The PDK used here is IHP SG13G2 with a modified .lib file: the timing, capacitance and power values were changed, while the .lef, .gds and wire RC files are unchanged. All results below are for the modified .lib, and differ from what the original PDK gives.

### src/rtl/gate_sweep_pkg.sv
// Shared encodings and defaults for the gate sweep sequencer.
package gate_sweep_pkg;

    localparam int         NUM_VECTORS  = 8;
    localparam logic [2:0] LAST_VEC     = 3'(NUM_VECTORS - 1);
    localparam logic [4:0] DEFAULT_POLY = 5'b00101;

    typedef enum logic [2:0] {
        ST_IDLE   = 3'd0,
        ST_APPLY  = 3'd1,
        ST_SETTLE = 3'd2,
        ST_SAMPLE = 3'd3,
        ST_DONE   = 3'd4
    } state_t;

endpackage

### src/rtl/gate_sweep_misr.sv
// MISR signature register: folds one OUT_W sample per enabled cycle.
// One-cycle update latency; clear has priority over enable, no backpressure.
module gate_sweep_misr
    import gate_sweep_pkg::*;
#(
    parameter int               OUT_W = 5,
    parameter logic [OUT_W-1:0] POLY  = OUT_W'(DEFAULT_POLY)
) (
    input  logic             clk,
    input  logic             reset,
    input  logic             clear,
    input  logic             en,
    input  logic [OUT_W-1:0] din,
    output logic [OUT_W-1:0] sig
);

    logic [OUT_W-1:0] sig_next;

    always_comb begin
        sig_next = {sig[OUT_W-2:0], 1'b0} ^ (sig[OUT_W-1] ? POLY : '0) ^ din;
    end

    always_ff @(posedge clk) begin
        if (reset) begin
            sig <= '0;
        end else if (clear) begin
            sig <= '0;
        end else if (en) begin
            sig <= sig_next;
        end
    end

endmodule

### src/rtl/gate_sweep_ctrl.sv
// Walks all 8 a/b/c vectors, settles, samples gate_out and builds a MISR; SETTLE_CYCLES+2 per vector.
// hold stalls settling only; start ignored while busy. GATE_SWEEP_COMPARE_EN adds the pass output.
module gate_sweep_ctrl
    import gate_sweep_pkg::*;
#(
    parameter int               OUT_W         = 5,
    parameter int               SETTLE_CYCLES = 2,
    parameter logic [OUT_W-1:0] POLY          = OUT_W'(DEFAULT_POLY),
    parameter logic [OUT_W-1:0] EXPECTED_SIG  = OUT_W'(5'b00100)
) (
    input  logic             clk,
    input  logic             reset,
    input  logic             start,
    input  logic             hold,
    input  logic [OUT_W-1:0] gate_out,
    output logic             a,
    output logic             b,
    output logic             c,
    output logic             busy,
    output logic [2:0]       vec_idx,
    output logic             sample_valid,
    output logic [OUT_W-1:0] sample_data,
    output logic [OUT_W-1:0] signature,
    output logic             done
`ifdef GATE_SWEEP_COMPARE_EN
    ,
    output logic             pass
`endif
);

    localparam logic [7:0] SETTLE_LAST = (SETTLE_CYCLES == 0) ? 8'd0 : 8'(SETTLE_CYCLES - 1);

    state_t     state;
    state_t     state_next;
    logic [7:0] settle_cnt;
    logic       misr_clear;
    logic       misr_en;

    always_ff @(posedge clk) begin
        if (reset) begin
            state <= ST_IDLE;
        end else begin
            state <= state_next;
        end
    end

    always_comb begin
        state_next = state;
        misr_clear = 1'b0;
        misr_en    = 1'b0;
        case (state)
            ST_IDLE: begin
                if (start) begin
                    state_next = ST_APPLY;
                    misr_clear = 1'b1;
                end
            end
            ST_APPLY: begin
                state_next = (SETTLE_CYCLES == 0) ? ST_SAMPLE : ST_SETTLE;
            end
            ST_SETTLE: begin
                if (!hold && settle_cnt == SETTLE_LAST) begin
                    state_next = ST_SAMPLE;
                end
            end
            ST_SAMPLE: begin
                misr_en    = 1'b1;
                state_next = (vec_idx == LAST_VEC) ? ST_DONE : ST_APPLY;
            end
            ST_DONE: begin
                state_next = ST_IDLE;
            end
            default: begin
                state_next = ST_IDLE;
            end
        endcase
    end

    // Vector drive, settle counter and sample capture; a/b/c keep the last vector once idle.
    always_ff @(posedge clk) begin
        if (reset) begin
            a            <= 1'b0;
            b            <= 1'b0;
            c            <= 1'b0;
            vec_idx      <= 3'd0;
            settle_cnt   <= 8'd0;
            sample_valid <= 1'b0;
            sample_data  <= '0;
        end else begin
            sample_valid <= 1'b0;
            case (state)
                ST_IDLE: begin
                    if (start) begin
                        vec_idx <= 3'd0;
                    end
                end
                ST_APPLY: begin
                    {a, b, c}  <= vec_idx;
                    settle_cnt <= 8'd0;
                end
                ST_SETTLE: begin
                    if (!hold) begin
                        settle_cnt <= (settle_cnt == SETTLE_LAST) ? 8'd0 : settle_cnt + 8'd1;
                    end
                end
                ST_SAMPLE: begin
                    sample_data  <= gate_out;
                    sample_valid <= 1'b1;
                    if (vec_idx != LAST_VEC) begin
                        vec_idx <= vec_idx + 3'd1;
                    end
                end
                default: begin
                end
            endcase
        end
    end

    gate_sweep_misr #(
        .OUT_W (OUT_W),
        .POLY  (POLY)
    ) u_misr (
        .clk   (clk),
        .reset (reset),
        .clear (misr_clear),
        .en    (misr_en),
        .din   (gate_out),
        .sig   (signature)
    );

`ifdef GATE_SWEEP_COMPARE_EN
    // The signature is already final by the DONE cycle, so compare the register itself.
    always_ff @(posedge clk) begin
        if (reset) begin
            pass <= 1'b0;
        end else if (state == ST_IDLE && start) begin
            pass <= 1'b0;
        end else if (state == ST_DONE) begin
            pass <= (signature == EXPECTED_SIG);
        end
    end
`endif

    assign busy = (state != ST_IDLE);
    assign done = (state == ST_DONE);

endmodule

### config.mk
export PLATFORM = ihp-sg13g2
export DESIGN_NAME = gate_sweep_ctrl
export DESIGN_NICKNAME = d
export VERILOG_FILES = /design/src/rtl/gate_sweep_pkg.sv /design/src/rtl/gate_sweep_misr.sv /design/src/rtl/gate_sweep_ctrl.sv
export SDC_FILE = /design/constraint.sdc
export NUM_CORES = 1
export LEC_CHECK = 0
export ABC_CLOCK_PERIOD_IN_PS = 1600
export BUFFER_PORTS_ARGS = -buffer_cell sg13g2_buf_1
export CAP_MARGIN = 20
export CORE_MARGIN = 25
export CORE_UTILIZATION = 25
export DETAILED_ROUTE_END_ITERATION = 10
export GPL_TIMING_DRIVEN = 0
export LIB_FILES = /design/modified/sg13g2_stdcell_typ_1p20V_25C.lib
export SKIP_LAST_GASP = 1
export SLEW_MARGIN = 20
export SYNTH_ARGS = -nofsm -noshare
export SYNTH_HDL_FRONTEND = slang
export SYNTH_SLANG_ARGS = --single-unit
### constraint.sdc
create_clock -name clk -period 1.6 [get_ports clk]
set_input_delay 0.08 -clock clk [delete_from_list [all_inputs] [get_ports clk]]
set_output_delay 0.08 -clock clk [all_outputs]
set_load 0.1 [all_outputs]
### ihp-sg13g2_excerpts/config.mk
# Some lines of ihp-sg13g2/config.mk
# A value set with ?= is a default, which the design's own settings replace.
export DONT_USE_CELLS += \
sg13g2_lgcp_1 \
sg13g2_sighold \
sg13g2_slgcp_1 \
sg13g2_dfrbp_2
export CORE_MARGIN ?= 17.5
export PLACE_DENSITY ?= 0.65
export MIN_ROUTING_LAYER    ?= Metal2
export MAX_ROUTING_LAYER    ?= Metal5
### ihp-sg13g2_excerpts/tech.lef
# Some lines of ihp-sg13g2/lef/sg13g2_tech.lef
LAYER Metal2
  TYPE ROUTING ;
  DIRECTION VERTICAL ;
  PITCH 0.48 ;
  WIDTH 0.20 ;
END Metal2
LAYER Metal3
  TYPE ROUTING ;
  DIRECTION HORIZONTAL ;
  PITCH 0.42 ;
  WIDTH 0.20 ;
END Metal3
LAYER Metal4
  TYPE ROUTING ;
  DIRECTION VERTICAL ;
  PITCH 0.48 ;
  WIDTH 0.20 ;
END Metal4
LAYER Metal5
  TYPE ROUTING ;
  DIRECTION HORIZONTAL ;
  PITCH 0.42 ;
  WIDTH 0.20 ;
END Metal5
# Some lines of ihp-sg13g2/lef/sg13g2_stdcell.lef
SITE CoreSite
  CLASS CORE ;
  SIZE 0.48 BY 3.78 ;
END CoreSite
### ihp-sg13g2_excerpts/setRC.tcl
# Some lines of ihp-sg13g2/setRC.tcl
# Resistance in kohm and capacitance in pF, per um of wire. Final timing uses extracted values instead.
set_layer_rc -layer Metal2 -resistance 2.53519E-03 -capacitance 1.69121E-04
set_layer_rc -layer Metal3 -resistance 1.54329E-03 -capacitance 1.82832E-04
set_layer_rc -layer Metal4 -resistance 6.31424E-04 -capacitance 1.66454E-04
set_layer_rc -layer Metal5 -resistance 6.84051E-04 -capacitance 8.57431E-05
set_wire_rc -signal -resistance 2.07259E-03 -capacitance 1.73072E-04
set_wire_rc -clock -resistance 2.48603E-03 -capacitance 1.44812E-04
### ihp-sg13g2_excerpts/modified/cells.lib
/* Modified .lib (not the original IHP SG13G2 values) */
/* Excerpt of the modified library that the flow read. Cells: for some kinds of gate, the type with
   the most instances after synthesis (run 1). Some cells of the worst setup path after synthesis
   (run 1) are included. Delay tables are given for some arcs of that path, cut to the rows and
   columns near its slews and loads. Further tables are examples, with their first few index points
   only. Other cells, attributes and tables are omitted. */
/* /design/modified/sg13g2_stdcell_typ_1p20V_25C.lib (modified) */
library (sg13g2_stdcell_typ_1p20V_25C) {
  delay_model : table_lookup;
  capacitive_load_unit (1,pf);
  leakage_power_unit : "1pW";
  time_unit : "1ns";
  voltage_unit : "1V";
  nom_voltage : 1.2;
  power_lut_template (POWER_7x7ds1) {
    variable_1 : input_transition_time;
    variable_2 : total_output_net_capacitance;
  }
  lu_table_template (TIMING_DELAY_7x7ds1) {
    variable_1 : input_net_transition;
    variable_2 : total_output_net_capacitance;
  }
  power_lut_template (passive_POWER_7x1ds1) {
    variable_1 : input_transition_time;
  }
  cell (sg13g2_a21oi_1) {
    area : 9.072;
    cell_leakage_power : 154.544;
    pin (Y) {
      direction : "output";
      function : "!((A1*A2)+B1)";
      timing () {
        related_pin : "A1";
        timing_sense : negative_unate;
        timing_type : combinational;
        cell_rise (TIMING_DELAY_7x7ds1) {
          index_1 ("0.0186, 0.0966, 0.174");
          index_2 ("0.001, 0.0234");
          values ( \
            "0.0347135, 0.13224", \
            "0.0537594, 0.15626", \
            "0.0641851, 0.176454" \
          );
        }
      }
    }
    pin (A1) {
      direction : "input";
      capacitance : 0.00367698;
      rise_capacitance : 0.00364282;
      fall_capacitance : 0.00371114;
    }
    pin (A2) {
      direction : "input";
      capacitance : 0.00372038;
      rise_capacitance : 0.0037769;
      fall_capacitance : 0.00366386;
    }
    pin (B1) {
      direction : "input";
      capacitance : 0.00351151;
      rise_capacitance : 0.00359754;
      fall_capacitance : 0.0034255;
    }
  }
  cell (sg13g2_and2_1) {
    area : 9.072;
    cell_leakage_power : 205.039;
    pin (X) {
      direction : "output";
      function : "(A*B)";
    }
    pin (A) {
      direction : "input";
      capacitance : 0.00305107;
      rise_capacitance : 0.00305324;
      fall_capacitance : 0.00304889;
    }
    pin (B) {
      direction : "input";
      capacitance : 0.00304334;
      rise_capacitance : 0.0031074;
      fall_capacitance : 0.00297929;
    }
  }
  cell (sg13g2_and3_1) {
    area : 12.7008;
    pin (X) {
      direction : "output";
      function : "(A*B*C)";
      timing () {
        related_pin : "C";
        timing_sense : positive_unate;
        timing_type : combinational;
        cell_rise (TIMING_DELAY_7x7ds1) {
          index_1 ("0.0186, 0.0966");
          index_2 ("0.039, 0.0648, 0.108");
          values ( \
            "0.195738, 0.258829, 0.36409", \
            "0.221777, 0.284938, 0.390087" \
          );
        }
      }
    }
    pin (A) {
      direction : "input";
      capacitance : 0.00304286;
      rise_capacitance : 0.00303432;
      fall_capacitance : 0.0030514;
    }
    pin (B) {
      direction : "input";
      capacitance : 0.00301729;
      rise_capacitance : 0.00306784;
      fall_capacitance : 0.00296675;
    }
    pin (C) {
      direction : "input";
      capacitance : 0.00302698;
      rise_capacitance : 0.00309193;
      fall_capacitance : 0.00296202;
    }
  }
  cell (sg13g2_buf_1) {
    area : 7.2576;
    cell_leakage_power : 138.999;
    pin (X) {
      direction : "output";
      function : "A";
      timing () {
        related_pin : "A";
        timing_sense : positive_unate;
        timing_type : combinational;
        cell_fall (TIMING_DELAY_7x7ds1) {
          index_1 ("0.0186, 0.0966");
          index_2 ("0.0234, 0.039");
          values ( \
            "0.060419, 0.0799534", \
            "0.0795962, 0.0991676" \
          );
        }
      }
    }
    pin (A) {
      direction : "input";
      capacitance : 0.0027387;
      rise_capacitance : 0.0027742;
      fall_capacitance : 0.0027032;
    }
  }
  cell (sg13g2_dfrbpq_1) {
    area : 48.9888;
    cell_leakage_power : 357.361;
    pin (Q) {
      direction : "output";
      function : "IQ";
      timing () {
        related_pin : "CLK";
        timing_sense : non_unate;
        timing_type : rising_edge;
        cell_fall (TIMING_DELAY_7x7ds1) {
          index_1 ("0.0186, 0.0966, 0.174");
          index_2 ("0.001, 0.0234");
          values ( \
            "0.0833139, 0.112924", \
            "0.103623, 0.133301", \
            "0.117276, 0.146938" \
          );
        }
      }
    }
    pin (CLK) {
      direction : "input";
      capacitance : 0.00282507;
      rise_capacitance : 0.00302874;
      fall_capacitance : 0.00258746;
      internal_power () {
        rise_power (passive_POWER_7x1ds1) {
          index_1 ("0.0186, 0.0966");
          values ( \
            "0.0101631, 0.00980766" \
          );
        }
      }
    }
    pin (D) {
      direction : "input";
      capacitance : 0.00144801;
      rise_capacitance : 0.00143772;
      fall_capacitance : 0.00145831;
    }
    pin (RESET_B) {
      direction : "input";
      capacitance : 0.00518839;
      rise_capacitance : 0.00519852;
      fall_capacitance : 0.00517995;
    }
    ff (IQ,IQN) {
      clear : "RESET_B'";
      clocked_on : "CLK";
      next_state : "D";
    }
  }
  cell (sg13g2_inv_1) {
    area : 5.4432;
    cell_leakage_power : 88.8345;
    pin (Y) {
      direction : "output";
      function : "!(A)";
      timing () {
        related_pin : "A";
        timing_sense : negative_unate;
        timing_type : combinational;
        cell_rise (TIMING_DELAY_7x7ds1) {
          index_1 ("0.0186, 0.0966, 0.174");
          index_2 ("0.001, 0.0234");
          values ( \
            "0.0183026, 0.0755582", \
            "0.0354517, 0.113367", \
            "0.0440188, 0.143317" \
          );
        }
      }
    }
    pin (A) {
      direction : "input";
      capacitance : 0.00361299;
      rise_capacitance : 0.00367819;
      fall_capacitance : 0.00354779;
    }
  }
  cell (sg13g2_mux2_1) {
    area : 18.144;
    cell_leakage_power : 172.437;
    pin (X) {
      direction : "output";
      function : "(!S*A0)+(S*A1)";
      timing () {
        related_pin : "A0";
        timing_sense : positive_unate;
        timing_type : combinational;
        cell_rise (TIMING_DELAY_7x7ds1) {
          index_1 ("0.0186, 0.0966");
          index_2 ("0.001, 0.0234, 0.039");
          values ( \
            "0.043547, 0.0824729, 0.10694", \
            "0.0631221, 0.102231, 0.126752" \
          );
        }
      }
    }
    pin (A0) {
      direction : "input";
      capacitance : 0.00328105;
      rise_capacitance : 0.00333115;
      fall_capacitance : 0.00323093;
    }
    pin (A1) {
      direction : "input";
      capacitance : 0.00340384;
      rise_capacitance : 0.00345374;
      fall_capacitance : 0.00335394;
    }
    pin (S) {
      direction : "input";
      capacitance : 0.00595937;
      rise_capacitance : 0.00601398;
      fall_capacitance : 0.00590476;
    }
  }
  cell (sg13g2_nand2_1) {
    area : 7.2576;
    cell_leakage_power : 103.182;
    pin (Y) {
      direction : "output";
      function : "!(A*B)";
      timing () {
        related_pin : "A";
        timing_sense : negative_unate;
        timing_type : combinational;
        cell_rise (TIMING_DELAY_7x7ds1) {
          index_1 ("0.0186, 0.0966, 0.174");
          index_2 ("0.001, 0.0234");
          values ( \
            "0.0124949, 0.0477732", \
            "0.0240381, 0.0712321", \
            "0.0297986, 0.0898194" \
          );
        }
      }
      internal_power () {
        related_pin : "B";
        rise_power (POWER_7x7ds1) {
          index_1 ("0.0186, 0.0966");
          index_2 ("0.001, 0.0234");
          values ( \
            "0.00182224, 0.00196007", \
            "0.00167973, 0.0018329" \
          );
        }
      }
    }
    pin (A) {
      direction : "input";
      capacitance : 0.00328996;
      rise_capacitance : 0.00333751;
      fall_capacitance : 0.00324241;
    }
    pin (B) {
      direction : "input";
      capacitance : 0.00339506;
      rise_capacitance : 0.00352947;
      fall_capacitance : 0.00326063;
    }
  }
  cell (sg13g2_nor2_1) {
    area : 7.2576;
    cell_leakage_power : 64.6803;
    pin (Y) {
      direction : "output";
      function : "!(A+B)";
      timing () {
        related_pin : "A";
        timing_sense : negative_unate;
        timing_type : combinational;
        cell_rise (TIMING_DELAY_7x7ds1) {
          index_1 ("0.0186, 0.0966");
          index_2 ("0.001, 0.0234");
          values ( \
            "0.0411089, 0.169459", \
            "0.0642984, 0.199959" \
          );
        }
      }
      internal_power () {
        related_pin : "B";
        rise_power (POWER_7x7ds1) {
          index_1 ("0.0186, 0.0966");
          index_2 ("0.001, 0.0234");
          values ( \
            "0.00272673, 0.00323673", \
            "0.0026249, 0.00292754" \
          );
        }
      }
    }
    pin (A) {
      direction : "input";
      capacitance : 0.00361841;
      rise_capacitance : 0.00358449;
      fall_capacitance : 0.00365232;
    }
    pin (B) {
      direction : "input";
      capacitance : 0.00347368;
      rise_capacitance : 0.0035614;
      fall_capacitance : 0.00338595;
    }
  }
  cell (sg13g2_o21ai_1) {
    area : 9.072;
    cell_leakage_power : 172.23;
    pin (Y) {
      direction : "output";
      function : "!((A1+A2)*B1)";
      timing () {
        related_pin : "A1";
        timing_sense : negative_unate;
        timing_type : combinational;
        cell_rise (TIMING_DELAY_7x7ds1) {
          index_1 ("0.0186, 0.0966, 0.174");
          index_2 ("0.001, 0.0234");
          values ( \
            "0.046789, 0.156539", \
            "0.0667438, 0.179222", \
            "0.0797188, 0.198635" \
          );
        }
      }
    }
    pin (A1) {
      direction : "input";
      capacitance : 0.0028321;
      rise_capacitance : 0.00290991;
      fall_capacitance : 0.00275429;
    }
    pin (A2) {
      direction : "input";
      capacitance : 0.0028061;
      rise_capacitance : 0.00296313;
      fall_capacitance : 0.00264907;
    }
    pin (B1) {
      direction : "input";
      capacitance : 0.00269609;
      rise_capacitance : 0.00277168;
      fall_capacitance : 0.0026205;
    }
  }
  cell (sg13g2_or4_1) {
    area : 14.5152;
    cell_leakage_power : 176.235;
    pin (X) {
      direction : "output";
      function : "(A+B+C+D)";
      timing () {
        related_pin : "A";
        timing_sense : positive_unate;
        timing_type : combinational;
        cell_rise (TIMING_DELAY_7x7ds1) {
          index_1 ("0.0186, 0.0966, 0.174");
          index_2 ("0.001, 0.0234, 0.039");
          values ( \
            "0.041881, 0.0850584, 0.112453", \
            "0.0685906, 0.111673, 0.139077", \
            "0.0870474, 0.130896, 0.1582" \
          );
        }
      }
    }
    pin (A) {
      direction : "input";
      capacitance : 0.00243258;
      rise_capacitance : 0.00244496;
      fall_capacitance : 0.0024202;
    }
    pin (B) {
      direction : "input";
      capacitance : 0.00234732;
      rise_capacitance : 0.00238032;
      fall_capacitance : 0.00231434;
    }
    pin (C) {
      direction : "input";
      capacitance : 0.00231653;
      rise_capacitance : 0.00236445;
      fall_capacitance : 0.00226861;
    }
    pin (D) {
      direction : "input";
      capacitance : 0.00223935;
      rise_capacitance : 0.00233738;
      fall_capacitance : 0.00214133;
    }
  }
  cell (sg13g2_tiehi) {
    area : 7.2576;
    cell_leakage_power : 55.7435;
    pin (L_HI) {
      direction : "output";
      function : "1";
    }
  }
  cell (sg13g2_xor2_1) {
    area : 14.5152;
    cell_leakage_power : 125.676;
    pin (X) {
      direction : "output";
      function : "(A^B)";
      timing () {
        related_pin : "A";
        timing_sense : non_unate;
        timing_type : combinational;
        cell_rise (TIMING_DELAY_7x7ds1) {
          index_1 ("0.0186, 0.0966, 0.174");
          index_2 ("0.001, 0.0234");
          values ( \
            "0.0428701, 0.139187", \
            "0.0637579, 0.16335", \
            "0.0765405, 0.18369" \
          );
        }
      }
    }
    pin (A) {
      direction : "input";
      capacitance : 0.00528565;
      rise_capacitance : 0.00534856;
      fall_capacitance : 0.00522273;
    }
    pin (B) {
      direction : "input";
      capacitance : 0.00472476;
      rise_capacitance : 0.00479943;
      fall_capacitance : 0.00465009;
    }
  }
}
The following results are with the modified .lib, not the original.
-- After elaboration in Yosys (flattened, before gate mapping)
Cells that the tools add are included.
- register bits: 28
- bits in latches: 0
- bits in writable memories: 0
- ROM bits: 0
- input bits: 9
- output and inout bits: 19
- logic and storage cells: 48
- memories kept: 0
- $add $sub $neg: 2
- multipliers: 0
- divide/modulo/power cells: 0
- $lt $le $gt $ge: 0
- equality and inequality tests: 11
- shift-type cells: 0
- mux-type cells: 14
- bitwise operators: 2
- reductions and logical operators: 10
- operator list (operator ; count):
    3-bit two-way mux ; 6
    8-bit two-way mux ; 2
    8-bit one-hot mux with 2 select lines ; 1
    3-bit one-hot mux with 4 select lines ; 1
    5-bit XOR ; 2
    8-bit by 1-bit adder with 8-bit output (second input constant) ; 1
    8-bit by 1-bit == test with 1-bit output (second input constant) ; 1
    2-bit inequality test (second input constant) ; 4
    3-bit by 2-bit == test with 1-bit output (second input constant) ; 2
    3-bit == test (second input constant) ; 2
    3-bit one-hot mux with 2 select lines ; 1
    2-bit AND reduction ; 2
    2-bit nonzero test ; 2
    3-bit by 1-bit adder with 3-bit output (second input constant) ; 1
    3-bit by 1-bit == test with 1-bit output (second input constant) ; 1
    3-bit logical NOT ; 1
    1-bit two-way mux ; 3
    3-bit inequality test (second input constant) ; 1
    3-bit AND reduction ; 1
    3-bit nonzero test ; 1
    2-bit OR reduction ; 1
    1-bit logical AND ; 1
    1-bit logical NOT ; 1

-- Longest topological paths before layout
Gate-level depths: netlist (run 1).
- depth in word-level cells: 4
- gate-level depth with buffers: 6
- gate-level depth less buffers: 4

-- Cells and area by module
From an unflattened synthesis (run 1), not the netlist that was laid out.
- cell total of the unflattened synthesis: 164
- area, all modules: 2630.8 sq um
- modules (own cells, without submodules) (module ; instances ; cells each ; area an instance (sq um) ; sequential area each (sq um)):
    gate_sweep_ctrl ; 1 ; 134 ; 2128.2 ; 1126.7
    gate_sweep_misr ; 1 ; 30 ; 502.6 ; 244.9

-- Worst setup path before layout (run 1)
OpenSTA, ideal clock, no wires.
- kind: register -> output
- start point: register state[0]
- end point: output port done
- arrival time: 587 ps
- data required time: 1520 ps
- setup slack: 933 ps
- cell stages (with the launch flop): 4
- buffers on the path: 1
- cell sequence: dfrbpq_1 -> buf_1 -> inv_1 -> and3_1
- longest elaborated chain between the ends: 1
- ends and longest elaborated chain (what ; RTL line ; source):
    start: declaration ; gate_sweep_ctrl.sv:33 ; state_t state;
    start signal: assignment ; gate_sweep_ctrl.sv:43 ; state <= state_next;
    3-bit == test ; gate_sweep_ctrl.sv:145 ; assign done = (state == ST_DONE);
    end: declaration ; gate_sweep_ctrl.sv:24 ; output logic done
Every way passes these cells.

-- Worst setup path in the final report (run 1)
- start point: register state[1]
- end point: register u_misr.sig[3]
- longest elaborated chain between the ends: 3
- elaborated cells between the ends (all ways): 5
- those cells by class: 1 x eq/ne; 2 x mux; 2 x reduce/logical
- ends and longest elaborated chain (what ; RTL line ; source):
    3-bit logical NOT ; gate_sweep_ctrl.sv:51 ; case (state)
    1-bit two-way mux ; gate_sweep_ctrl.sv:51 ;
    2-bit OR reduction (no source line) ; - ;
    end signal: assignment ; gate_sweep_misr.sv:29 ; sig <= sig_next;
    end: declaration ; gate_sweep_misr.sv:14 ; output logic [OUT_W-1:0] sig
Parallel ways exist; a longest one is shown, timed or not.
A chain may end at the register's enable or synchronous reset.

-- Cells and area after synthesis (run 1), for the excerpt's cell types
- instances and area (library cell ; count ; area (sq um)):
    dfrbpq_1 ; 28 ; 1371.7
    nor2_1 ; 19 ; 137.9
    nand2_1 ; 16 ; 116.1
    a21oi_1 ; 11 ; 99.8
    xor2_1 ; 7 ; 101.6
    o21ai_1 ; 6 ; 54.4
    mux2_1 ; 5 ; 90.7
    buf_1 ; 5 ; 36.3
    inv_1 ; 4 ; 21.8
    or4_1 ; 3 ; 43.5
    and2_1 ; 3 ; 27.2
    and3_1 ; 1 ; 12.7
    tiehi ; 1 ; 7.3
    other types (19) ; 45 ; 540.6
    all cells ; 154 ; 2661.6

-- Cell delays on the worst setup path before layout (run 1)
OpenSTA, ideal clock, no wires.
- kind: register -> output
- clock arrival at the launching flip-flop: 0.0000 ns
- arc by arc (library cell ; timing arc ; transitions ; slew at the input (ns) ; fanout ; load (pF) ; arc delay (ns)):
    dfrbpq_1 ; CLK->Q ; rise->fall ; 0.0000 ; 2 ; 0.0097 ; 0.0899
    buf_1 ; A->X ; fall->fall ; 0.0212 ; 10 ; 0.0329 ; 0.0730
    inv_1 ; A->Y ; fall->rise ; 0.0606 ; 4 ; 0.0134 ; 0.0652
    and3_1 ; C->X ; rise->rise ; 0.0606 ; 1 ; 0.1000 ; 0.3586
- arrival time: 0.5868 ns
- data required time: 1.5200 ns
- setup slack: 0.9332 ns

The following results are with the modified .lib, not the original.
==> parameters.txt, run 1 <==
Parameter                              Value

Synth
  Average cell area after synthesis ... between 15 and 20 um^2
  Most common flop cell mapped by yosys ... sg13g2_dfrbpq_1
  Multiplexer share of the synthesized area ... 0.03408
  Post-Syn Instances ... ~150
  Share of the synthesized netlist area taken by xor and xnor gates ... 0.05999
  Largest family of logic cells by synthesized area ... simple AND/OR/NAND/NOR gates
  Sequential element share of the synthesized area ... 0.5154
  Number of synthesized register bits ... 28
  Post-Syn Area ... between 2000 and 3000 um^2
  Largest cells by area after synthesis ... sg13g2_dfrbpq_1, sg13g2_nor2_1, sg13g2_nand2_1
  Yosys warning total ... 1
  Complex-gate fraction of the synthesized area ... 0.08517
  Yosys top cell by area ... sg13g2_dfrbpq_1
  Top cell type's share of synthesized area ... 0.5154
  Count of distinct cell types in the synthesized netlist ... 32
  Area share of and/or/nand/nor cells after synthesis ... 0.2720

Setup path
  Type of element capturing the critical path ... flip-flop
  Arrival @ worst endpoint ... 910 ps
  Crit-path slowest cell ... sg13g2_nor2b_2
  Required @ worst endpoint ... approximately 1600 ps
  Critical R2R Launch ... state[1]$_SDFFE_PP0P_
  Worst Path Max Fanout ... 8
  Critical path class ... reg2reg
  Number of cell instances on the worst register-to-register path ... 6
  FF-to-FF setup slack ... around 730 ps
  Capture instance of the worst register-to-register path ... u_misr.sig[3]$_SDFFE_PP0P_
  Max incr delay on CP ... roughly 230 ps
  Worst setup SP type ... flip-flop
  Critical path cell sequence ... nor2b_2 -> and2_2 -> buf_8 -> buf_1 -> nor2_2 -> nor3_2

Final layout
  Final Non-Filler Cells ... 217
  Filler Cell Count ... 681
  Area occupied by multi-input gates ... 1201 um^2
  Finished Cell Area ... 3155 um^2
  Most common library cell in the layout ignoring fill and taps ... sg13g2_buf_1
  Number of antenna diodes ... 0
  Syn-to-layout area delta ... 18.54%
  Total number of nets in the final design ... 228
  Leading cell types in the layout, fill and taps excluded ... sg13g2_buf_1, sg13g2_dfrbpq_1, sg13g2_tiehi
  Register area ... 1372 um^2
  Share of cells above drive strength 1 ... 0.08295

STA
  Max Fclk ... roughly 1100 MHz
  Total negative slack for setup checks ... 0 ps
  Final WS setup ... 726.1 ps
  Worst slew margin relative to its limit ... 0.9013
  Worst Skew ... 4.534 ps
  Min cycle time layout ... 873.9 ps
  Max-fanout violation count ... 0
  Total count of max-transition violations in the final report ... 0
  Hold Vio Cnt, Final ... 0
  Slew at the pin closest to its max-slew limit ... 247.4 ps
  Hold slack final ... 80.22 ps
  Setup repair after global routing missed its margin ... no
  Fraction of the cycle the final worst path needs ... 0.5462
  Setup violations, final ... 0

Global route
  Overall track demand over capacity in global routing ... 0.03078
  Antenna violations before repair ... 0
  Wire length of the first global-routing pass ... 8.114 mm
  Number of global-route vias before repair ... 1241
  Remaining Overflow, GRT ... 0
  Pin count of the biggest net entering global routing ... 9

Floorplanning
  Effective utilization at floorplan ... 0.2637
  Total die area ... 23470 um^2
  Num ports ... 28
  Std-Cell Rows ... 26
  Chip Width ... 153.2 um
  Chip height ... 153.2 um
  Tap cell instance count ... 0
  Core Footprint ... 10100 um^2

Routing
  Number of vias per cell ... 5.304
  Metal3 WL ... just over 2 mm
  Iter 0 DRT Violations ... roughly 40
  Post-detailed-route wirelength per cell ... approximately 23 um
  Top routing layer used ... Metal4
  Residual DRC count ... 0
  Antenna-violating nets left ... 0
  Detailed-route via count ... between 1000 and 1500
  DRT Pass-1 Iters ... 4
  Final WL ... about 5.0 mm
  Metal2 layer wirelength in the final routing ... 2.901 mm
  Metal4 routed wirelength ... 50 um

Run status
  Status ... completed

Place
  Routability Congestion ... slightly below 0.5
  HPWL after DPL ... 3.905 mm
  PortBufs ... 26
  Area after detailed placement ... approximately 3100 um^2
  Total instance count after detailed placement ... between 200 and 250
  Worst Setup Slack post-DPL ... 726.6 ps

CTS
  Resize count post-CTS ... 0
  H-tree lvl count ... 2
  Clock root cell ... sg13g2_buf_4
  Clock buffer depth ... 2
  CTS buffer count ... 5
  Clk pin slew, worst setup/hold paths ... 30 ps
  Clk sink count ... 28
  Setup Buffers After CTS ... 0
  Clock Latency Late Sink ... 110 ps
  Clock tree from TritonCTS ... built
  CTS Hold Bufs ... 0

Pwr
  Highest ir drop seen on vdd ... about 4.9 mV
  Leakage dissipation ... 423.5 nW
  Power density normalized to cell area ... 461.2 nW/um^2

Job
  Max Cap Viol ... 0

Worst hold path
  Worst Hold Depth ... 3
  Hold Startpoint ... gate_out[1]
  Type of the most critical hold path ... in2reg
  Hold-critical path endpoint ... sample_data[1]$_SDFFE_PP0P_
==> worst max-delay path, delay by kind of cell, from the launching register on <==
family	cells	cell delay [ps]
buffers and inverters	2	150
AND/OR/NAND/NOR	4	530
flip-flops	1	140
==> Yosys cell counts (2+ instances only) <==
cell	n
sg13g2_nor3_2	3
sg13g2_xnor2_1	4
sg13g2_a21oi_1	11
sg13g2_inv_1	4
sg13g2_and2_1	3
sg13g2_or2_1	3
sg13g2_nor2_2	4
sg13g2_nor4_2	2
sg13g2_nand4_1	3
sg13g2_a22oi_1	3
sg13g2_nor2b_1	4
sg13g2_xor2_1	7
sg13g2_mux2_1	5
sg13g2_o21ai_1	6
sg13g2_a21o_1	2
sg13g2_nand3_1	6
sg13g2_dfrbpq_1	28
sg13g2_or4_1	3
sg13g2_buf_1	5
sg13g2_nand2_1	16
sg13g2_nor3_1	3
sg13g2_nor2_1	19
==> sequential cells by signal, indices dropped and copies added, names as in the netlist <==
| register | flops |
|---|---|
| settle_cnt | 8 |
| c | 1 |
| b | 1 |
| sample_valid | 1 |
| vec_idx | 3 |
| a | 1 |
| sample_data | 5 |
| u_misr.sig | 5 |
| state | 3 |
==> per-stage QoR <==
stage                     power (mW)  utilization
final                          1.455       0.3125
after CTS                      1.470       0.3125
after global routing           1.519       0.3125
after global placement         1.127       0.3018
after floorplan                1.083            -
after detailed placement       1.134       0.3054
==> layer usage <==
| metal | GRT usage | vias to the layer above |
|---|---|---|
| Metal1 | - | 647 |
| Metal2 | 0.08239 | 494 |
| Metal3 | 0.04507 | 10 |
| Metal4 | 0 | 0 |
| Metal5 | 0 | - |
==> cell type report <==
| cell class | count | area share |
|---|---|---|
| Multi-Input combinational cell | 115 | 0.3807 |
| Sequential cell | 28 | 0.4347 |
| Tie cell | 28 | 0.06440 |
| Clock buffer | 5 | 0.02300 |
| Timing Repair Buffer | 31 | 0.07131 |
| Inverter | 4 | 0.006901 |
| Buffer | 6 | 0.01898 |
==> worst max-delay path by stage <==
| stage | from | to | slack [ps] | depth (start not counted) |
|---|---|---|---|---|
| 2_1_floorplan | state[0]$_SDFFE_PP0P_ | done | 930 | 3 |
| 4_1_cts | state[1]$_SDFFE_PP0P_ | u_misr.sig[3]$_SDFFE_PP0P_ | 710 | 6 |
| 6_report | state[1]$_SDFFE_PP0P_ | u_misr.sig[3]$_SDFFE_PP0P_ | 730 | 6 |
| 3_5_place_dp | state[1]$_SDFFE_PP0P_ | u_misr.sig[3]$_SDFFE_PP0P_ | 730 | 6 |
| 3_3_place_gp | state[1]$_SDFFE_PP0P_ | u_misr.sig[0]$_SDFFE_PP0P_ | 830 | 5 |
| 5_1_grt | state[1]$_SDFFE_PP0P_ | u_misr.sig[0]$_SDFFE_PP0P_ | 640 | 6 |
==> kinds of logic (layout without fill, tap and decap cells) <==
family          Yosys count  in the layout
compound gates           23             23
xor+xnor                 11             11
buf+inv                  10             46
flops                    28             28
mux                       5              5
other cells               1             28
simple gates             76             76
==> report_power, final <==
| group | internal (mW) | switching, mW |
|---|---|---|
| registers | 0.898 | 0.0144 |
| clock network | 0.177 | 0.153 |
| logic | 0.0649 | 0.148 |
| total | 1.14 | 0.315 |
No activity file was read; power rests on OpenSTA's default activity.
==> run 2, diff against run 1 <==
--- a/config.mk
+++ b/config.mk
@@ -5,7 +5,7 @@
 export SDC_FILE = /design/constraint.sdc
 export NUM_CORES = 1
 export LEC_CHECK = 0
-export ABC_CLOCK_PERIOD_IN_PS = 1600
+export ABC_CLOCK_PERIOD_IN_PS = 900
 export BUFFER_PORTS_ARGS = -buffer_cell sg13g2_buf_1
 export CAP_MARGIN = 20
 export CORE_MARGIN = 25
==> constraint.sdc (replaced) <==
create_clock -name clk -period 0.9 [get_ports clk]
set_input_delay 0.045 -clock clk [delete_from_list [all_inputs] [get_ports clk]]
set_output_delay 0.045 -clock clk [all_outputs]
set_load 0.1 [all_outputs]
The following results are with the modified .lib, not the original.
==> run 2 against run 1 <==
  * Core utilization rose by 0.14 points
  * Non-clock buffer count up 2
  * Sequential power grew 78%
  * Worst setup slack lost 610 ps
  * Highest routed layer unchanged
==> parameters.txt, run 2 (same netlist as run 1, synthesis figures left out) <==
Parameter                              Value

Run status
  Status ... completed

CTS
  CTS buffer count ... 5 (unchanged)
  Clk pin slew, worst setup/hold paths ... 30 ps (about the same)
  Clock tree from TritonCTS ... built
  Clock buffer depth ... 2 (unchanged)
  Resize count post-CTS ... 0 (unchanged)
  Clock Latency Late Sink ... 110 ps (about the same)
  H-tree lvl count ... 2 (unchanged)
  Clk sink count ... 28 (unchanged)
  Clock root cell ... sg13g2_buf_4

Global route
  Wire length of the first global-routing pass ... 8.114 mm (unchanged)
  Number of global-route vias before repair ... 1241 (unchanged)
  Antenna violations before repair ... 0 (unchanged)
  Remaining Overflow, GRT ... 0 (unchanged)
  Pin count of the biggest net entering global routing ... 9 (unchanged)
  Overall track demand over capacity in global routing ... 0.03078 (unchanged)

Setup path
  Worst setup SP type ... flip-flop
  Most frequent cell on the critical path ... sg13g2_buf_1
  Worst setup endpoint ... done
  Max incr delay on CP ... 190 ps (-40 ps)
  Type of element capturing the critical path ... output port
  Worst Path Max Fanout ... 8 (unchanged)
  Capture instance of the worst register-to-register path ... u_misr.sig[3]$_SDFFE_PP0P_
  Critical path cell sequence ... buf_1 -> buf_1 -> inv_1 -> and3_1 -> buf_1
  Critical path class ... reg2out
  Critical R2R Launch ... state[1]$_SDFFE_PP0P_
  Number of cell instances on the worst register-to-register path ... 6 (unchanged)
  Arrival @ worst endpoint ... 740 ps (-170 ps)
  Crit-path slowest cell ... sg13g2_buf_1
  FF-to-FF setup slack ... 140 ps (-590 ps)
  Required @ worst endpoint ... 850 ps (-790 ps)
  Critical Path Source ... state[0]$_SDFFE_PP0P_

Floorplanning
  Chip Width ... 153.2 um (unchanged)
  Total die area ... 23470 um^2 (unchanged)
  Core Footprint ... 10100 um^2 (unchanged)
  Chip height ... 153.2 um (unchanged)
  Std-Cell Rows ... 26 (unchanged)
  Num ports ... 28 (unchanged)
  Effective utilization at floorplan ... 0.2637 (unchanged)
  Tap cell instance count ... 0 (unchanged)

Final layout
  Leading registers by flop count ... settle_cnt (8), sample_data (5), u_misr.sig (5)
  Flip-flop count of the largest register after layout ... 8 (unchanged)
  Area occupied by multi-input gates ... 1201 um^2 (unchanged)
  Most flop-heavy register ... settle_cnt
  Register area ... 1372 um^2 (unchanged)
  Syn-to-layout area delta ... 19.09%
  Total number of nets in the final design ... 230 (+0.88%)
  Leading cell types in the layout, fill and taps excluded ... sg13g2_buf_1, sg13g2_dfrbpq_1, sg13g2_tiehi
  Post-layout utilization of the core ... 0.3140 (+0.001438)
  Number of antenna diodes ... 0 (unchanged)
  Final Non-Filler Cells ... 219 (+0.92%)
  Share of cells above drive strength 1 ... 0.08219 (-0.0007575)
  Most common library cell in the layout ignoring fill and taps ... sg13g2_buf_1
  Filler Cell Count ... 681 (unchanged)

Routing
  Metal4 routed wirelength ... 114 um (+130%)
  Post-detailed-route wirelength per cell ... 22.78 um (-0.47%)
  DRT Pass-1 Iters ... 4 (unchanged)
  Residual DRC count ... 0 (unchanged)
  Metal3 WL ... 2.061 mm (+2.2%)
  Detailed-route via count ... 1159 (+0.70%)
  Number of vias per cell ... 5.292 (-0.22%)
  Antenna-violating nets left ... 0 (unchanged)
  Final WL ... 4.989 mm (+0.44%)
  Metal2 layer wirelength in the final routing ... 2.813 mm (-3.0%)
  Iter 0 DRT Violations ... 50 (+22%)

STA
  Total count of max-transition violations in the final report ... 0 (unchanged)
  Min cycle time layout ... 787.9 ps
  Setup violations, final ... 0 (unchanged)
  Total negative slack for setup checks ... 0 ps (unchanged)
  Worst slew margin relative to its limit ... 0.9013 (about the same)
  Setup repair after global routing missed its margin ... no
  Max Fclk ... 1269 MHz
  Hold Vio Cnt, Final ... 0 (unchanged)
  Fraction of the cycle the final worst path needs ... 0.8755
  Max-fanout violation count ... 0 (unchanged)
  Slew at the pin closest to its max-slew limit ... 247.6 ps (+0.1469 ps)
  Worst Skew ... 4.547 ps (+0.01332 ps)
  Hold slack final ... 44.99 ps (-35.23 ps)

Worst hold path
  Type of the most critical hold path ... in2reg

Pwr
  Highest ir drop seen on vdd ... 4.108 mV (-16%)
  Leakage dissipation ... 422.6 nW (-0.20%)
  Power density normalized to cell area ... 819.8 nW/um^2 (+78%)

Job
  Max Cap Viol ... 0 (unchanged)

Place
  PortBufs ... 26 (unchanged)
  HPWL after DPL ... 3.905 mm (unchanged)
  Total instance count after detailed placement ... 212 (unchanged)
  Routability Congestion ... 0.4912 (unchanged)
## run 2: cell count changes in the layout (fill, tap and decap cells not counted)
cell	before	now
sg13g2_buf_1	36	38
## run 2: worst min-delay path by stage
stage | from | end | slack (ps) | depth (start not counted)
floorplan | gate_out[0] | sample_data[0]$_SDFFE_PP0P_ | 110 | 2
global placement | gate_out[2] | sample_data[2]$_SDFFE_PP0P_ | 150 | 3
detailed placement | gate_out[3] | sample_data[3]$_SDFFE_PP0P_ | 160 | 3
CTS | gate_out[3] | sample_data[3]$_SDFFE_PP0P_ | 40 | 3
global route | gate_out[1] | sample_data[1]$_SDFFE_PP0P_ | 40 | 3
finish | gate_out[1] | sample_data[1]$_SDFFE_PP0P_ | 40 | 3
## run 2: what timing repair did
action                                  4_1_cts  5_1_grt
hold buffers                                  0        0
endpoints found under the setup margin        0        6
setup buffers                                 0        2
## run 2: worst max-delay path, delay by kind of cell (launching register included)
kind,cells,cell delay [ps]
simple gates,1,130
buf+inv,4,400
flops,1,100
## run 2: final cells by class
cell class	count	share of cell area
tie cells	28	0.06411
plain buffers	6	0.01889
multi-input cells	115	0.3789
inverters	4	0.006869
flip-flops and latches	28	0.4327
repair buffers	33	0.07556
clock buffers	5	0.02290
## run 2: power by group
| group | switching, mW | internal (mW) |
|---|---|---|
| registers | 0.0252 | 1.60 |
| clock network | 0.276 | 0.315 |
| logic | 0.265 | 0.122 |
## run 2: metrics by stage
step | power (mW) | cell area [um^2] | worst slack, ps
2_1_floorplan | 1.925 | 2858 | 251.5
3_3_place_gp | 2.003 | 3046 | 132.5
3_5_place_dp | 2.015 | 3083 | 26.60
4_1_cts | 2.614 | 3155 | 14.15
5_1_grt | 2.711 | 3170 | 60.41
6_report | 2.598 | 3170 | 112.1
## run 2: routing by layer
| metal | vias up | part of all wire | GRT usage |
|---|---|---|---|
| Metal5 | - | 0 | 0 |
| Metal4 | 0 | 0.023 | 0 |
| Metal3 | 12 | 0.41 | 0.04507 |
| Metal2 | 497 | 0.56 | 0.08239 |
| Metal1 | 650 | - | - |
==> run 3, diff against run 2 <==
--- a/config.mk
+++ b/config.mk
@@ -6,11 +6,11 @@
 export NUM_CORES = 1
 export LEC_CHECK = 0
 export ABC_CLOCK_PERIOD_IN_PS = 900
-export BUFFER_PORTS_ARGS = -buffer_cell sg13g2_buf_1
 export CAP_MARGIN = 20
 export CORE_MARGIN = 25
 export CORE_UTILIZATION = 25
 export DETAILED_ROUTE_END_ITERATION = 10
+export DONT_BUFFER_PORTS = 1
 export GPL_TIMING_DRIVEN = 0
 export LIB_FILES = /design/modified/sg13g2_stdcell_typ_1p20V_25C.lib
 export SKIP_LAST_GASP = 1
The following results are with the modified .lib, not the original.
==> run 3 against run 2 <==
  * Critical path depth fell by 1
  * Sequential power rose by 4%
  * Final cell count fell by 11%
  * Worst setup slack got worse by 52 ps
  * Total power fell by 0.91%
  * Flip-flop and latch count did not move
  * Global-route usage fell by 0.10 points
  * Clock power barely moved
  * Largest power group unchanged
  * Highest routed layer unchanged
==> parameters.txt, run 3 (same netlist as run 1, synthesis figures left out) <==
Parameter                              Value

STA
  Min cycle time layout ... 839.9 ps (+51.92 ps)
  Fraction of the cycle the final worst path needs ... 0.9332 (+0.05768)
  Setup violations, final ... 0 (unchanged)
  Total count of max-transition violations in the final report ... 0 (unchanged)
  Hold Vio Cnt, Final ... 0 (unchanged)
  Hold slack final ... 5.351 ps (-39.64 ps)
  Worst slew margin relative to its limit ... 0.8467 (-0.05454)
  Max Fclk ... 1191 MHz (-6.2%)
  Setup repair after global routing missed its margin ... no
  Total negative slack for setup checks ... 0 ps (unchanged)
  Worst Skew ... 2.922 ps (-1.625 ps)
  Max-fanout violation count ... 0 (unchanged)
  Slew at the pin closest to its max-slew limit ... 384.3 ps (+136.8 ps)

Setup path
  Worst Path Max Fanout ... 8 (unchanged)
  Worst setup endpoint ... done
  Capture instance of the worst register-to-register path ... u_misr.sig[0]$_SDFFE_PP0P_
  Arrival @ worst endpoint ... 790 ps (+50 ps)
  Critical R2R Launch ... state[0]$_SDFFE_PP0P_
  Critical Path Source ... state[0]$_SDFFE_PP0P_
  Critical path class ... reg2out
  FF-to-FF setup slack ... 160 ps (+20 ps)
  Number of cell instances on the worst register-to-register path ... 7 (+1)
  Required @ worst endpoint ... 850 ps (about the same)
  Type of element capturing the critical path ... output port
  Worst setup SP type ... flip-flop

Final layout
  Filler Cell Count ... 676 (-0.73%)
  Number of antenna diodes ... 0 (unchanged)
  Most flop-heavy register ... settle_cnt
  Syn-to-layout area delta ... 12.95%
  Flip-flop count of the largest register after layout ... 8 (unchanged)
  Leading cell types in the layout, fill and taps excluded ... sg13g2_dfrbpq_1, sg13g2_tiehi, sg13g2_nor2_1
  Share of cells above drive strength 1 ... 0.09278 (+0.01059)
  Leading registers by flop count ... settle_cnt (8), sample_data (5), u_misr.sig (5)
  Final Non-Filler Cells ... 194 (-11%)
  Total number of nets in the final design ... 205 (-11%)

Global route
  Wire length of the first global-routing pass ... 7.632 mm (-5.9%)
  Antenna violations before repair ... 0 (unchanged)
  Pin count of the biggest net entering global routing ... 9 (unchanged)
  Overall track demand over capacity in global routing ... 0.02977 (-0.001009)
  Number of global-route vias before repair ... 1082 (-13%)
  Remaining Overflow, GRT ... 0 (unchanged)

Place
  Routability Congestion ... 0.4759 (-3.1%)
  Total instance count after detailed placement ... 186 (-12%)
  PortBufs ... 0 (-100%)
  HPWL after DPL ... 3.879 mm (-0.67%)

Routing
  Detailed-route via count ... 1115 (-3.8%)
  Antenna-violating nets left ... 0 (unchanged)
  Metal4 routed wirelength ... 158 um (+39%)
  DRT Pass-1 Iters ... 4 (unchanged)
  Final WL ... 4.937 mm (-1.0%)
  Number of vias per cell ... 5.747 (+8.6%)
  Post-detailed-route wirelength per cell ... 25.45 um (+12%)
  Iter 0 DRT Violations ... 95 (+90%)
  Metal3 WL ... 2.048 mm (-0.63%)
  Metal2 layer wirelength in the final routing ... 2.731 mm (-2.9%)
  Residual DRC count ... 0 (unchanged)

Floorplanning
  Tap cell instance count ... 0 (unchanged)
  Total die area ... 23470 um^2 (unchanged)
  Std-Cell Rows ... 26 (unchanged)
  Core Footprint ... 10100 um^2 (unchanged)
  Effective utilization at floorplan ... 0.2637 (unchanged)
  Chip Width ... 153.2 um (unchanged)
  Num ports ... 28 (unchanged)
  Chip height ... 153.2 um (unchanged)

CTS
  Clock root cell ... sg13g2_buf_4
  H-tree lvl count ... 2 (unchanged)
  CTS buffer count ... 5 (unchanged)
  Clk pin slew, worst setup/hold paths ... 30 ps (about the same)
  Clk sink count ... 28 (unchanged)
  Clock tree from TritonCTS ... built
  Clock buffer depth ... 2 (unchanged)
  Clock Latency Late Sink ... 110 ps (about the same)
  Resize count post-CTS ... 0 (unchanged)

Pwr
  Highest ir drop seen on vdd ... 4.887 mV (+19%)
  Leakage dissipation ... 432.7 nW (+2.4%)
  Power density normalized to cell area ... 856.4 nW/um^2 (+4.5%)

Job
  Max Cap Viol ... 0 (unchanged)

Worst hold path
  Type of the most critical hold path ... in2reg

Run status
  Status ... completed
[run 3: area by class of cell]
type	count	area, um^2	share of cell area
multi-input combinational	115	1201	0.3995
clock buffer	5	72.58	0.02414
buffer	6	59.88	0.01992
sequential	28	1372	0.4562
inverter	4	21.77	0.007242
tie	28	203.2	0.06759
timing repair buffer	8	76.20	0.02535
[run 3: repair_timing]
action / 4_1_cts / 5_1_grt
endpoints found under the hold margin: 2 / 0
setup endpoints to repair: 0 / 3
setup buffers: 0 / 1
hold buffers: 2 / 0
[run 3: worst min-delay path by stage]
stage / start / endpoint / slack (ps) / cells past startpoint
after global routing: gate_out[4] / sample_data[4]$_SDFFE_PP0P_ / 1 / 2
after global placement: gate_out[2] / sample_data[2]$_SDFFE_PP0P_ / 110 / 2
after floorplan: gate_out[0] / sample_data[0]$_SDFFE_PP0P_ / 110 / 2
after detailed placement: gate_out[2] / sample_data[2]$_SDFFE_PP0P_ / 110 / 2
after CTS: gate_out[0] / sample_data[0]$_SDFFE_PP0P_ / 3 / 2
final: gate_out[1] / sample_data[1]$_SDFFE_PP0P_ / 5 / 2
[run 3: layer usage]
| metal | part of all wire | global-route usage |
|---|---|---|
| Metal2 | 0.55 | 0.07873 |
| Metal3 | 0.41 | 0.04314 |
| Metal4 | 0.032 | 0.001540 |
| Metal5 | 0 | 0 |
[run 3: report_power, final]
part           switching [mW]  internal [mW]
registers              0.0904           1.60
logic                   0.193          0.106
clock network           0.275          0.315
total                   0.558           2.02
[run 3: through the flow]
step	util	cell area (um^2)	total power, mW	setup slack, ps
2_1_floorplan	-	2858	1.925	251.5
3_3_place_gp	0.2831	2858	1.973	149.7
3_5_place_dp	0.2867	2894	1.986	27.83
4_1_cts	0.2971	2999	2.594	5.732
5_1_grt	0.2978	3006	2.676	7.508
6_report	0.2978	3006	2.575	60.14
[run 3: worst max-delay path: stages (launching register included)]
cell and delay, ps:
sg13g2_dfrbpq_1 100, sg13g2_buf_1 50, sg13g2_buf_1 80, sg13g2_inv_1 80, sg13g2_and3_1 370
